<file path="src/rtl/div_pkg.sv">
// rtl/div_pkg.sv - shared types and constants for the sequential divider
package div_pkg;

    typedef enum logic [1:0] {
        IDLE = 2'd0,
        CALC = 2'd1,
        FIX  = 2'd2
    } div_state_t;

    // Iteration counter must be able to hold WIDTH itself.
    function automatic int cnt_width(input int width);
        return $clog2(width + 1);
    endfunction

    // Quotient reported on divide-by-zero; sliced down to WIDTH by the user.
    localparam logic [63:0] DIV_ZERO_Q = '1;

endpackage

</file>
<file path="src/rtl/div_seq_if.sv">
// rtl/div_seq_if.sv - request/result bundle between the CPU control FSM and div_seq
interface div_seq_if #(
    parameter int WIDTH = 32
);
    logic             ena;
    logic             start;
    logic             sign;
    logic [WIDTH-1:0] dividend;
    logic [WIDTH-1:0] divisor;
    logic [WIDTH-1:0] q;
    logic [WIDTH-1:0] r;
    logic             busy;
    logic             done;
    logic             div_zero;

    modport master (
        output ena, start, sign, dividend, divisor,
        input  q, r, busy, done, div_zero
    );

    modport slave (
        input  ena, start, sign, dividend, divisor,
        output q, r, busy, done, div_zero
    );
endinterface

</file>
<file path="src/rtl/div_restoring_step.sv">
// rtl/div_restoring_step.sv - one combinational restoring-division iteration
module div_restoring_step #(
    parameter int WIDTH = 32
) (
    input  logic [WIDTH-1:0] rem,
    input  logic [WIDTH-1:0] quo,
    input  logic [WIDTH-1:0] divisor,
    output logic [WIDTH-1:0] next_rem,
    output logic [WIDTH-1:0] next_quo
);
    // The shifted remainder is kept WIDTH+1 bits wide so its top bit survives
    // the compare; the subtract borrow (diff MSB) doubles as "rem < divisor".
    logic [WIDTH:0] shifted;
    logic [WIDTH:0] diff;

    assign shifted  = {rem, quo[WIDTH-1]};
    assign diff     = shifted - {1'b0, divisor};
    assign next_rem = diff[WIDTH] ? shifted[WIDTH-1:0] : diff[WIDTH-1:0];
    assign next_quo = {quo[WIDTH-2:0], ~diff[WIDTH]};
endmodule

</file>
<file path="src/rtl/div_seq.sv">
// rtl/div_seq.sv - multicycle restoring divider; DIV_SIGNED_EN enables signed mode
module div_seq
    import div_pkg::*;
#(
    parameter int WIDTH = 32
) (
    input  logic      clock,
    input  logic      reset,
    div_seq_if.slave  bus
);
    localparam int CNT_W = cnt_width(WIDTH);

    div_state_t       state;
    div_state_t       state_nx;
    logic [CNT_W-1:0] cnt;
    logic [WIDTH-1:0] rem;
    logic [WIDTH-1:0] quo;
    logic [WIDTH-1:0] dvs;
    logic [WIDTH-1:0] dvd_raw;
    logic             dz;
    logic [WIDTH-1:0] q_reg;
    logic [WIDTH-1:0] r_reg;
    logic             busy_reg;
    logic             done_reg;
    logic             dz_reg;

    logic [WIDTH-1:0] step_rem;
    logic [WIDTH-1:0] step_quo;
    logic [WIDTH-1:0] a_mag;
    logic [WIDTH-1:0] b_mag;
    logic [WIDTH-1:0] q_fix;
    logic [WIDTH-1:0] r_fix;

`ifdef DIV_SIGNED_EN
    logic neg_q;
    logic neg_r;
    logic a_neg;
    logic b_neg;

    assign a_neg = bus.sign & bus.dividend[WIDTH-1];
    assign b_neg = bus.sign & bus.divisor[WIDTH-1];
    assign a_mag = a_neg ? -bus.dividend : bus.dividend;
    assign b_mag = b_neg ? -bus.divisor  : bus.divisor;
    assign q_fix = neg_q ? -quo : quo;
    assign r_fix = neg_r ? -rem : rem;
`else
    logic unused_sign;

    assign unused_sign = bus.sign;
    assign a_mag       = bus.dividend;
    assign b_mag       = bus.divisor;
    assign q_fix       = quo;
    assign r_fix       = rem;
`endif

    div_restoring_step #(.WIDTH(WIDTH)) u_step (
        .rem      (rem),
        .quo      (quo),
        .divisor  (dvs),
        .next_rem (step_rem),
        .next_quo (step_quo)
    );

    // State register.
    always_ff @(posedge clock) begin
        if (reset) state <= IDLE;
        else       state <= state_nx;
    end

    // Next state: a zero divisor skips the iterations and goes straight to FIX.
    always_comb begin
        state_nx = state;
        if (!bus.ena) begin
            state_nx = IDLE;
        end else begin
            case (state)
                IDLE:    if (bus.start) state_nx = (bus.divisor == '0) ? FIX : CALC;
                CALC:    if (cnt == CNT_W'(WIDTH - 1)) state_nx = FIX;
                FIX:     state_nx = IDLE;
                default: state_nx = IDLE;
            endcase
        end
    end

    // Datapath and result registers; done is a registered one-cycle pulse
    // that lands together with the new q/r.
    always_ff @(posedge clock) begin
        if (reset) begin
            cnt      <= '0;
            rem      <= '0;
            quo      <= '0;
            dvs      <= '0;
            dvd_raw  <= '0;
            dz       <= 1'b0;
            q_reg    <= '0;
            r_reg    <= '0;
            busy_reg <= 1'b0;
            done_reg <= 1'b0;
            dz_reg   <= 1'b0;
`ifdef DIV_SIGNED_EN
            neg_q    <= 1'b0;
            neg_r    <= 1'b0;
`endif
        end else begin
            done_reg <= 1'b0;
            if (!bus.ena) begin
                busy_reg <= 1'b0;
            end else begin
                case (state)
                    IDLE: begin
                        if (bus.start) begin
                            rem      <= '0;
                            quo      <= a_mag;
                            dvs      <= b_mag;
                            dvd_raw  <= bus.dividend;
                            dz       <= (bus.divisor == '0);
                            cnt      <= '0;
                            busy_reg <= 1'b1;
`ifdef DIV_SIGNED_EN
                            neg_q    <= a_neg ^ b_neg;
                            neg_r    <= a_neg;
`endif
                        end
                    end
                    CALC: begin
                        rem <= step_rem;
                        quo <= step_quo;
                        cnt <= cnt + 1'b1;
                    end
                    FIX: begin
                        if (dz) begin
                            q_reg  <= DIV_ZERO_Q[WIDTH-1:0];
                            r_reg  <= dvd_raw;
                            dz_reg <= 1'b1;
                        end else begin
                            q_reg  <= q_fix;
                            r_reg  <= r_fix;
                            dz_reg <= 1'b0;
                        end
                        busy_reg <= 1'b0;
                        done_reg <= 1'b1;
                    end
                    default: busy_reg <= 1'b0;
                endcase
            end
        end
    end

    assign bus.q        = q_reg;
    assign bus.r        = r_reg;
    assign bus.busy     = busy_reg;
    assign bus.done     = done_reg;
    assign bus.div_zero = dz_reg;
endmodule

</file>
<file path="src/flat_wrapper.sv">
// flat-port wrapper written by rule: the top's interface ports become plain ports
module div_seq_flat import div_pkg::*;
#(
    parameter int WIDTH = 32
)
  (clock, reset, bus_ena, bus_start, bus_sign, bus_dividend, bus_divisor, bus_q, bus_r, bus_busy, bus_done, bus_div_zero);
  div_seq_if #(.WIDTH(WIDTH)) bus_i ();
  input  logic clock;
  input  logic reset;
  input wire logic [$bits(bus_i.ena)-1:0] bus_ena;
  input wire logic [$bits(bus_i.start)-1:0] bus_start;
  input wire logic [$bits(bus_i.sign)-1:0] bus_sign;
  input wire logic [$bits(bus_i.dividend)-1:0] bus_dividend;
  input wire logic [$bits(bus_i.divisor)-1:0] bus_divisor;
  output wire logic [$bits(bus_i.q)-1:0] bus_q;
  output wire logic [$bits(bus_i.r)-1:0] bus_r;
  output wire logic [$bits(bus_i.busy)-1:0] bus_busy;
  output wire logic [$bits(bus_i.done)-1:0] bus_done;
  output wire logic [$bits(bus_i.div_zero)-1:0] bus_div_zero;
  assign bus_i.ena = bus_ena;
  assign bus_i.start = bus_start;
  assign bus_i.sign = bus_sign;
  assign bus_i.dividend = bus_dividend;
  assign bus_i.divisor = bus_divisor;
  assign bus_q = bus_i.q;
  assign bus_r = bus_i.r;
  assign bus_busy = bus_i.busy;
  assign bus_done = bus_i.done;
  assign bus_div_zero = bus_i.div_zero;
  div_seq #(.WIDTH(WIDTH)) u_core (.clock(clock), .reset(reset), .bus(bus_i));
endmodule
</file>
<file path="config.mk">
export PLATFORM = asap7
export DESIGN_NAME = div_seq_flat
export DESIGN_NICKNAME = d
export VERILOG_FILES = /design/src/rtl/div_pkg.sv /design/src/rtl/div_seq_if.sv /design/src/rtl/div_restoring_step.sv /design/src/rtl/div_seq.sv /design/src/flat_wrapper.sv
export SDC_FILE = /design/constraint.sdc
export NUM_CORES = 1
export LEC_CHECK = 0
export ABC_AREA = 1
export BUFFER_PORTS_ARGS = -buffer_cell BUFx4_ASAP7_75t_R
export CAP_MARGIN = 20
export CORE_ASPECT_RATIO = 0.8
export CORE_MARGIN = 2.5
export CORE_UTILIZATION = 30
export CORNER = TC
export CTS_CLUSTER_DIAMETER = 40
export DETAILED_ROUTE_END_ITERATION = 6
export GPL_TIMING_DRIVEN = 0
export PLACE_DENSITY = 0.49
export SLEW_MARGIN = 20
export SYNTH_ARGS = -nofsm -noshare
export SYNTH_HDL_FRONTEND = slang
export SYNTH_SLANG_ARGS = --single-unit
export TNS_END_PERCENT = 20
</file>
<file path="constraint.sdc">
# times in ps, capacitances in fF
create_clock -name clock -period 850 [get_ports clock]
set_clock_uncertainty 20 [all_clocks]
set_input_delay 85 -clock clock [delete_from_list [all_inputs] [get_ports clock]]
set_output_delay 85 -clock clock [all_outputs]
set_load 2 [all_outputs]
</file>
==> Yosys cells after proc, flatten, opt, wreduce, memory -nomap -nowiden <==
Index checks and enable logic that the tools add are counted.
{ "totals": {"mem_bits_ro": 0, "ram_bits": 0, "latch_bits": 0, "elab_cells": 48, "out_inout_bits": 67, "register_bits": 204, "n_memories": 0} }
{ "classes": {"n_lt_le_gt_ge": 0, "reduce_logical": 9, "n_shift": 0, "n_mux": 17, "n_bitwise": 3, "n_mul": 0, "n_eq_ne": 5, "n_addsub": 2, "div": 0} }
{ "ops": {"columns": ["cell", "count"], "rows": [
  ["$mux 32", 5],
  ["$pmux 32 s2", 2],
  ["$sub 33x32->33", 1],
  ["$logic_not 32->1", 1],
  ["$pmux 6 s2", 1],
  ["$add 6x1->6 const B", 1],
  ["$eq 6x5->1 const B", 1],
  ["$mux 2", 3],
  ["$mux 6", 1],
  ["$reduce_and 2->1", 3],
  ["$reduce_and 3->1", 2],
  ["$pmux 2 s2", 1],
  ["$mux 1", 3],
  ["$not 1->1", 3],
  ["$eq 2x1->1 const B", 1],
  ["$eq 2x2->1 const B", 1],
  ["$logic_not 2->1", 1],
  ["$ne 2x1->1 const B", 1],
  ["$ne 2x2->1 const B", 1],
  ["$pmux 1 s2", 1],
  ["$reduce_bool 2->1", 1],
  ["$reduce_or 2->1", 1]
]} }

==> Logic depth before layout (Yosys ltp) <==
Gate-level depths: netlist (run 1).
{ "depth": {"ltp_word": 4, "mapped_depth": 15, "ltp_nobuf": 14} }

==> By module <==
From an unflattened synthesis (run 1), not the netlist that was laid out.
{ "unflattened": {"hier_cells": 1674, "area_unflattened_um2": 193.272} }
{ "modules_own_cells": {"columns": ["module", "cells_each", "seq_area_each_um2", "instances", "area_each_um2"], "rows": [
  ["div_seq", 1073, 59.486, 1, 133.392],
  ["div_restoring_step", 601, 0.000, 1, 59.880]
]} }

==> Least setup slack after synthesis (run 1) <==
Ideal clock, no wire load.
{ "synth_timing": {"path_type": "reg2reg", "from": "reg u_core.quo[31] (netlist: u_core.q_fix[31])", "to": "reg u_core.rem[1] (netlist: u_core.r_fix[1])", "arrival_ps": 386.3, "path_slack_ps": 422.2, "stages_incl_launch_ff": 15, "setup_ps": 21.5, "cell_sequence": "DFFHQNx1 -> INVx1 -> NOR2x1 -> FAx1 -> INVx1 -> NOR2x1 -> OAI21x1 -> OAI21x1 -> AOI21x1 -> OAI21x1 -> XOR2x2 -> BUFx6f -> AOI21x1 -> NAND2x1 -> AOI21x1"} }
{ "synth_between": {"elab_chain_cells": 3} }
{ "synth_rtl": {"columns": ["element", "line", "text"], "rows": [
  ["start: declaration", "div_seq.sv:17", "logic [WIDTH-1:0] quo;"],
  ["start signal: assignment", "div_seq.sv:113", "quo <= a_mag;"],
  ["start signal: assignment", "div_seq.sv:127", "quo <= step_quo;"],
  ["$sub 33x32->33", "div_restoring_step.sv:17", "assign diff = shifted - {1'b0, divisor};"],
  ["$mux 32", "div_restoring_step.sv:18", "assign next_rem = diff[WIDTH] ? shifted[WIDTH-1:0] : diff[WIDTH-1:0];"],
  ["$pmux 32 s2", "div_seq.sv:109", "case (state)"],
  ["end signal: assignment", "div_seq.sv:126", "rem <= step_rem;"],
  ["end: declaration", "div_seq.sv:16", "logic [WIDTH-1:0] rem;"]
]} }
No other way between the ends.
A chain may end at the register's enable or synchronous reset.

==> Final worst setup path (run 1) <==
{ "layout_timing": {"from": "reg u_core.quo[31] (netlist: u_core.q_fix[31])", "to": "reg u_core.rem[20] (netlist: u_core.r_fix[20])"} }
Same word-level chain as after synthesis.

==> results of run 1 <==
## cell families after synthesis
| kind of cell | count (synthesis) | synth area share |
|---|---|---|
| compound gates | 532 | 0.312 |
| simple gates | 429 | 0.212 |
| buf+inv | 285 | 0.0836 |
| flops | 204 | 0.326 |
| xor+xnor | 73 | 0.0644 |
| fa+ha+maj | 2 | 0.00184 |
## metrics by stage
step | utilization | cell area [sq um] | total power, mW | hold WS, ps | instances
2_1_floorplan | - | 182 | 0.433 | 31.4 | 1525
3_3_place_gp | 0.340 | 202 | 0.462 | 36.1 | 1859
3_5_place_dp | 0.340 | 202 | 0.463 | 36.1 | 1859
4_1_cts | 0.349 | 207 | 0.693 | 9.29 | 1883
5_1_grt | 0.349 | 207 | 0.708 | 9.82 | 1883
6_report | 0.349 | 207 | 0.689 | 13.6 | 1883
## worst min path at each step
stage / end / slack [ps]
after floorplan: u_core.bus.busy / 31
after global placement: u_core.bus.busy / 36
after detailed placement: u_core.bus.busy / 36
after CTS: u_core.dvs[1] / 9
after global routing: u_core.dvs[1] / 10
final: u_core.dvs[1] / 14
## report_power, final
group	internal (mW)	leakage (nW)	total [mW]	switching [mW]
Combinational	0.0631	155	0.144	0.0812
Clock	0.126	8.18	0.236	0.110
Sequential	0.299	45.3	0.309	0.00988
Total	0.488	209	0.689	0.201
## cells in the final DEF, fill, tap and decap left out, types with 3 or more instances in the layout
cell type,synthesis,layout
NAND2x1,233,233
NOR2x1,115,115
AND2x2,13,13
BUFx16f,0,12
NAND2x2,3,3
OR4x1,6,6
XOR2x2,50,50
BUFx4,1,134
INVx2,4,4
OAI21x1,55,55
AND3x1,40,40
OA21x2,208,208
INVx1,195,195
OR5x1,4,4
XNOR2x2,21,21
DFFHQNx1,204,204
NAND3x1,6,6
AOI21x1,125,125
BUFx3,3,3
BUFx2,80,82
INVx3,0,3
OA211x2,59,59
AO21x1,80,80
NOR2x2,5,5
BUFx8,0,3
## routing by layer
metal,wire (um),part of all wire
M5,210,0.038
M4,417,0.076
M3,2170,0.40
M2,2680,0.49
M7,0,0
M6,0,0
## cell type report
| cell class | count | share of cell area |
|---|---|---|
| clock buffer | 20 | 0.0243 |
| sequential | 204 | 0.287 |
| timing repair buffer | 133 | 0.0655 |
| clock inverter | 4 | 0.00176 |
| inverter | 199 | 0.0423 |
| buffer | 86 | 0.0313 |
| multi-input combinational | 1036 | 0.519 |
| tap | 201 | 0.0283 |
==> results_dict.tcl, run 1 <==
set metrics [dict create \
    reg2reg_from "u_core.q_fix[31]" \
    whs_path_depth 2 \
    fillers 3031 \
    postCtsHoldBufs 0 \
    hp-start "bus_divisor[1]" \
    path_cells "INVx1, NOR2x1, FAx1, INVx1, NOR2x1, OAI21x1, OAI21x1, AOI21x1, OAI21x1, XOR2x2, BUFx6f, AOI21x1, NAND2x1, AOI21x1" \
    powerDensity_mw_per_mm2 3330 \
    postRouteAntennaNets 0 \
    cts_tree "built" \
    drc 0 \
    cp.required_ps 894 \
    nets 1744 \
    crit_buf_inv 3 \
    ys_seq_area_frac 0.326 \
    gr-total-overflow 0 \
    m2_usage 0.194 \
    dr_total_vias 13815 \
    syn_inst 1525 \
    critPathLaunchType "register" \
    io_pins 136 \
    die-area_sq_um 881 \
    place_congestion 0.577 \
    drt-wirelength-per-cell_um 2.91 \
    start_util 0.307 \
    synthTopCellsByArea "DFFHQNx1 33%, OA21x2 12%, NAND2x1 11%" \
    period_minus_slack_ps 502 \
    io_buffers 133 \
    cp.depth 14 \
    postSynthAreaPerCell_sq_um 0.120 \
    grt_use_m4 0.0209 \
    cts.path.max_buffers 3 \
    die_y_um 27.1 \
    cpPeakStageDelay_ps 71 \
    vdd_drop_max_uv 1970 \
    rows 80 \
    setup_tns_ps 0 \
    grt_pass1_vias 12113 \
    multi_input_area_sq_um 108 \
    synth_top_cell_by_area "DFFHQNx1" \
    synth_fp_nets 1595 \
    p_leak_nw 209 \
    core_sq_um 594 \
    worstMarginPinSlew_ps 121 \
    postCtsSetupRepairBufs 0 \
    status "completed" \
    dpl.hpwl_um 4450 \
    synth_common_cells "233 x NAND2x1, 208 x OA21x2, 204 x DFFHQNx1" \
    clock_sinks 204 \
    cts_resized 0 \
    dp_slack_ps 353 \
    detail_route.wirelength_um 5480 \
    finalCritPeriodShare 0.591 \
    dr.pass1.iters 4 \
    synth_cell_types 32 \
    r2r_end "u_core.r_fix[20]" \
    ff_latch_area_sq_um 59.5 \
    clkTransAtPathRegs_ps 18 \
    drive_gt1_frac 0.363 \
    arrival_ps 546 \
    numCtsBuffers 14 \
    fin_ws_ps 348 \
    num_antenna_cells 0 \
    cp_slowest_cell "DFFHQNx1" \
    yosysTopAreaCellShare 0.326 \
    grt_util_all_layers 0.0718 \
    rr_worst_depth 14 \
    cp_top_family "compound AO/OA/AOI/OAI gates" \
    critPathKind "register to register" \
    finalHoldViolations 0 \
    htreeDepth 1 \
    clk_latency_ps 84 \
    root_buffer "BUFx8" \
    hp-class "primary input to register" \
    timing.fmax_mhz 1990 \
    die-width_um 32.6 \
    max_slew_margin 0.621 \
    grt_start_max_net_pins 23 \
    cap_viol_max_count 0 \
    setup_viol_count_final 0 \
    viasPerCell 7.34 \
    ys_warn_count 1 \
    cp-endpoint "u_core.r_fix[20]" \
    crit_path_max_fanout 10 \
    yosysMostFrequentCell "NAND2x1" \
    groute.layer.m3.usage 0.120 \
    ys_ff_latch 204 \
    area_growth_pct 13.6 \
    grt_first_pass_wirelength_um 7770 \
    drv_slew 0 \
    r2r_slack_ps 348 \
    synth_ff_type "DFFHQNx1" \
    initialDrtViolationCount 215 \
    startpoint "u_core.q_fix[31]" \
    grt_most_used_layer "M2" \
    cp-end-kind "register" \
    ys_async_sr_fraction 0 \
    rsz0062_at_grt "false" \
    netlist_area_sq_um 182 \
]
Power figures use the tool's default switching activity.
==> run 2: changes to the inputs <==
- ABC_AREA: 1 -> 0
- clock period: 850 -> 480 ps (I/O delays scaled with it)
==> run 2 against run 1 <==
Net effect:
- die area shrank 6.9%
- maximum frequency increased by 5.7%
- critical path type unchanged
- power rose by 70%
- synthesized cell count is 19% lower
- final cell count fell by 8.8%
- count of clock-buffer cells in the layout did not move
- register-to-register slack got worse by 340 ps
- setup slack worse by 340 ps
- cell area shrank 2.3%
- critical path depth decreased by 1
- clock power grew 75%
==> results_dict.tcl, run 2 <==
set metrics [dict create \
    status "completed" \
    die_y_um 26.1 \
    dpl.hpwl_um 3720 \
    finalHoldViolations 0 \
    fillers 2761 \
    nets 1588 \
    cpPeakStageDelay_ps 61 \
    finalNonFillerCells 1718 \
    drv_slew 0 \
    grt_pass1_vias 11586 \
    drive_gt1_frac 0.502 \
    postSynthAreaPerCell_sq_um 0.136 \
    fin_hold_ws_ps 2.31 \
    dp_slack_ps -9.18 \
    ys_ff_latch 204 \
    yosysMostFrequentCell "DFFHQNx1" \
    synth-xor-area-share 0.0763 \
    viasPerCell 7.38 \
    p_leak_nw 200 \
    cts_tree "built" \
    rows 77 \
    m3_wirelength_um 2000 \
    power_mw 1.17 \
    start_util 0.305 \
    synth_fp_nets 1303 \
    timing.fmax_mhz 2100 \
    detail_route.wirelength_um 4700 \
    syn_inst 1233 \
    rsz0062_at_grt "true" \
    critPathKind "register to register" \
    fin_ws_ps 4.92 \
    period_minus_slack_ps 475 \
    num_antenna_cells 0 \
    grt_first_pass_wirelength_um 6880 \
    setup_tns_ps 0 \
    postRouteAntennaNets 0 \
    netlist_area_sq_um 167 \
    synth_cell_types 41 \
    ys_async_sr_fraction 0 \
    io_buffers 134 \
    cp_slowest_cell "DFFHQNx1" \
    ys_warn_count 1 \
    die-width_um 31.4 \
    synth_compound_area_frac 0.299 \
    clk_latency_ps 84 \
    cts.path.max_buffers 3 \
    mostFrequentLayoutCells "199 x BUFx2, 199 x DFFHQNx1, 150 x OA211x2, 134 x BUFx4, 124 x INVx1" \
    numCtsBuffers 14 \
    m2Wirelength_um 2180 \
    die-area_sq_um 820 \
    synth_ff_type "DFFHQNx1" \
    io_pins 136 \
    root_buffer "BUFx8" \
    clkTransAtPathRegs_ps 17 \
    synth_comb_area_leader "compound AO/OA/AOI/OAI gates" \
    htreeDepth 1 \
    gr-total-overflow 0 \
    area_growth_pct 21.0 \
    dp.cells 1560 \
    drc 0 \
    clock_sinks 204 \
    hp-class "primary input to register" \
    cp.required_ps 527 \
    drt-wirelength-per-cell_um 2.74 \
    crit_buf_inv 2 \
    cap_viol_max_count 0 \
    max_slew_margin 0.692 \
    critPathLaunchType "register" \
    dpl_cell_area_sq_um 187 \
    cp_top_family "compound AO/OA/AOI/OAI gates" \
    synthAdderAreaFrac 0.0153 \
    grt_start_max_net_pins 23 \
    core_sq_um 548 \
    design_area_sq_um 202 \
    finalCritPeriodShare 0.990 \
    worstMarginPinSlew_ps 98.7 \
    place_congestion 0.581 \
    dr.pass1.iters 4 \
    crit_path_max_fanout 7 \
    final_core_util 0.370 \
    arrival_ps 522 \
    initialDrtViolationCount 277 \
    path_cells "INVx1, AND2x2, FAx1, MAJx2, MAJx2, AOI21x1, OAI21x1, AO21x2, XNOR2x1, BUFx6f, OR4x1, OAI21x1, AO21x2" \
    ys_seq_area_frac 0.356 \
    dr_total_vias 12678 \
    dr_wl_m4_um 324 \
    vdd_drop_max_uv 2350 \
    setup_viol_count_final 0 \
    powerDensity_mw_per_mm2 5780 \
    grt_util_all_layers 0.0662 \
    synth_top_cell_by_area "DFFHQNx1" \
    synthTopCellsByArea "DFFHQNx1 36%, OA211x2 10%, AOI211x1 10%" \
    synth_simple_gate_area_frac 0.179 \
    cp-end-kind "register" \
    synth_common_cells "204 x DFFHQNx1, 150 x OA211x2, 125 x INVx1" \
    yosysTopAreaCellShare 0.356 \
]
==> run 2: worst min-delay path, cell delays in order <==
cell	delay (ps)
BUFx2	15
BUFx4	25
OA211x2	31
==> run 2: area by class of cell <==
class                      count  area [sq um]  area share
buffer                        94          7.09      0.0350
timing repair buffer         269          24.0       0.118
multi-input combinational    809          95.3       0.471
tap                          193          5.63      0.0278
clock inverter                 3         0.335     0.00166
inverter                     126          5.54      0.0274
sequential                   204          59.6       0.294
clock buffer                  20          5.04      0.0249
==> run 2: path summary, 6_finish.rpt <==
check             cells after the start          endpoint        startpoint  slack (ps)
setup reg to reg                     13  u_core.r_fix[25]     u_core.dvs[0]           5
hold reg to reg                       1  u_core.bus.q[25]  u_core.bus.q[25]          38
hold / removal                        3    u_core.dvs[23]   bus_divisor[23]           2
setup / recovery                     13  u_core.r_fix[25]     u_core.dvs[0]           5
==> run 2: cells by family (layout without fill, tap and decap cells) <==
logic type                 Yosys count  count (layout)
AOI/OAI and AO/OA                  383             383
and+or+nand+nor                    329             329
buffers and inverters              220             512
DFF                                204             204
xor gates and xnor gates            78              78
adders and majority gates           19              19
==> run 2: power by group <==
part | total, mW | switching (mW) | internal [mW] | leakage, nW
sequential | 0.543 | 0.0166 | 0.527 | 45.5
combinational | 0.213 | 0.100 | 0.112 | 146
clock | 0.414 | 0.193 | 0.221 | 8.14
total | 1.17 | 0.310 | 0.860 | 200
==> run 2: repair_timing <==
action / in CTS / in global routing
gates resized for setup: 1 / 12
pin swaps: 0 / 7
endpoints found under the setup margin: 11 / 21
endpoints found under the hold margin: 97 / 8
gates cloned: 0 / 2
setup buffers: 2 / 22
hold buffers: 101 / 8
==> run 2: metal layers <==
layer / part of all wire / global-route usage / up-vias
M4: 0.069 / 0.0176 / 118
M5: 0.042 / 0.0154 / 0
M7: 0 / 0 / -
M3: 0.42 / 0.119 / 538
M1: - / - / 4877
M6: 0 / 0 / 0
M2: 0.46 / 0.171 / 7145
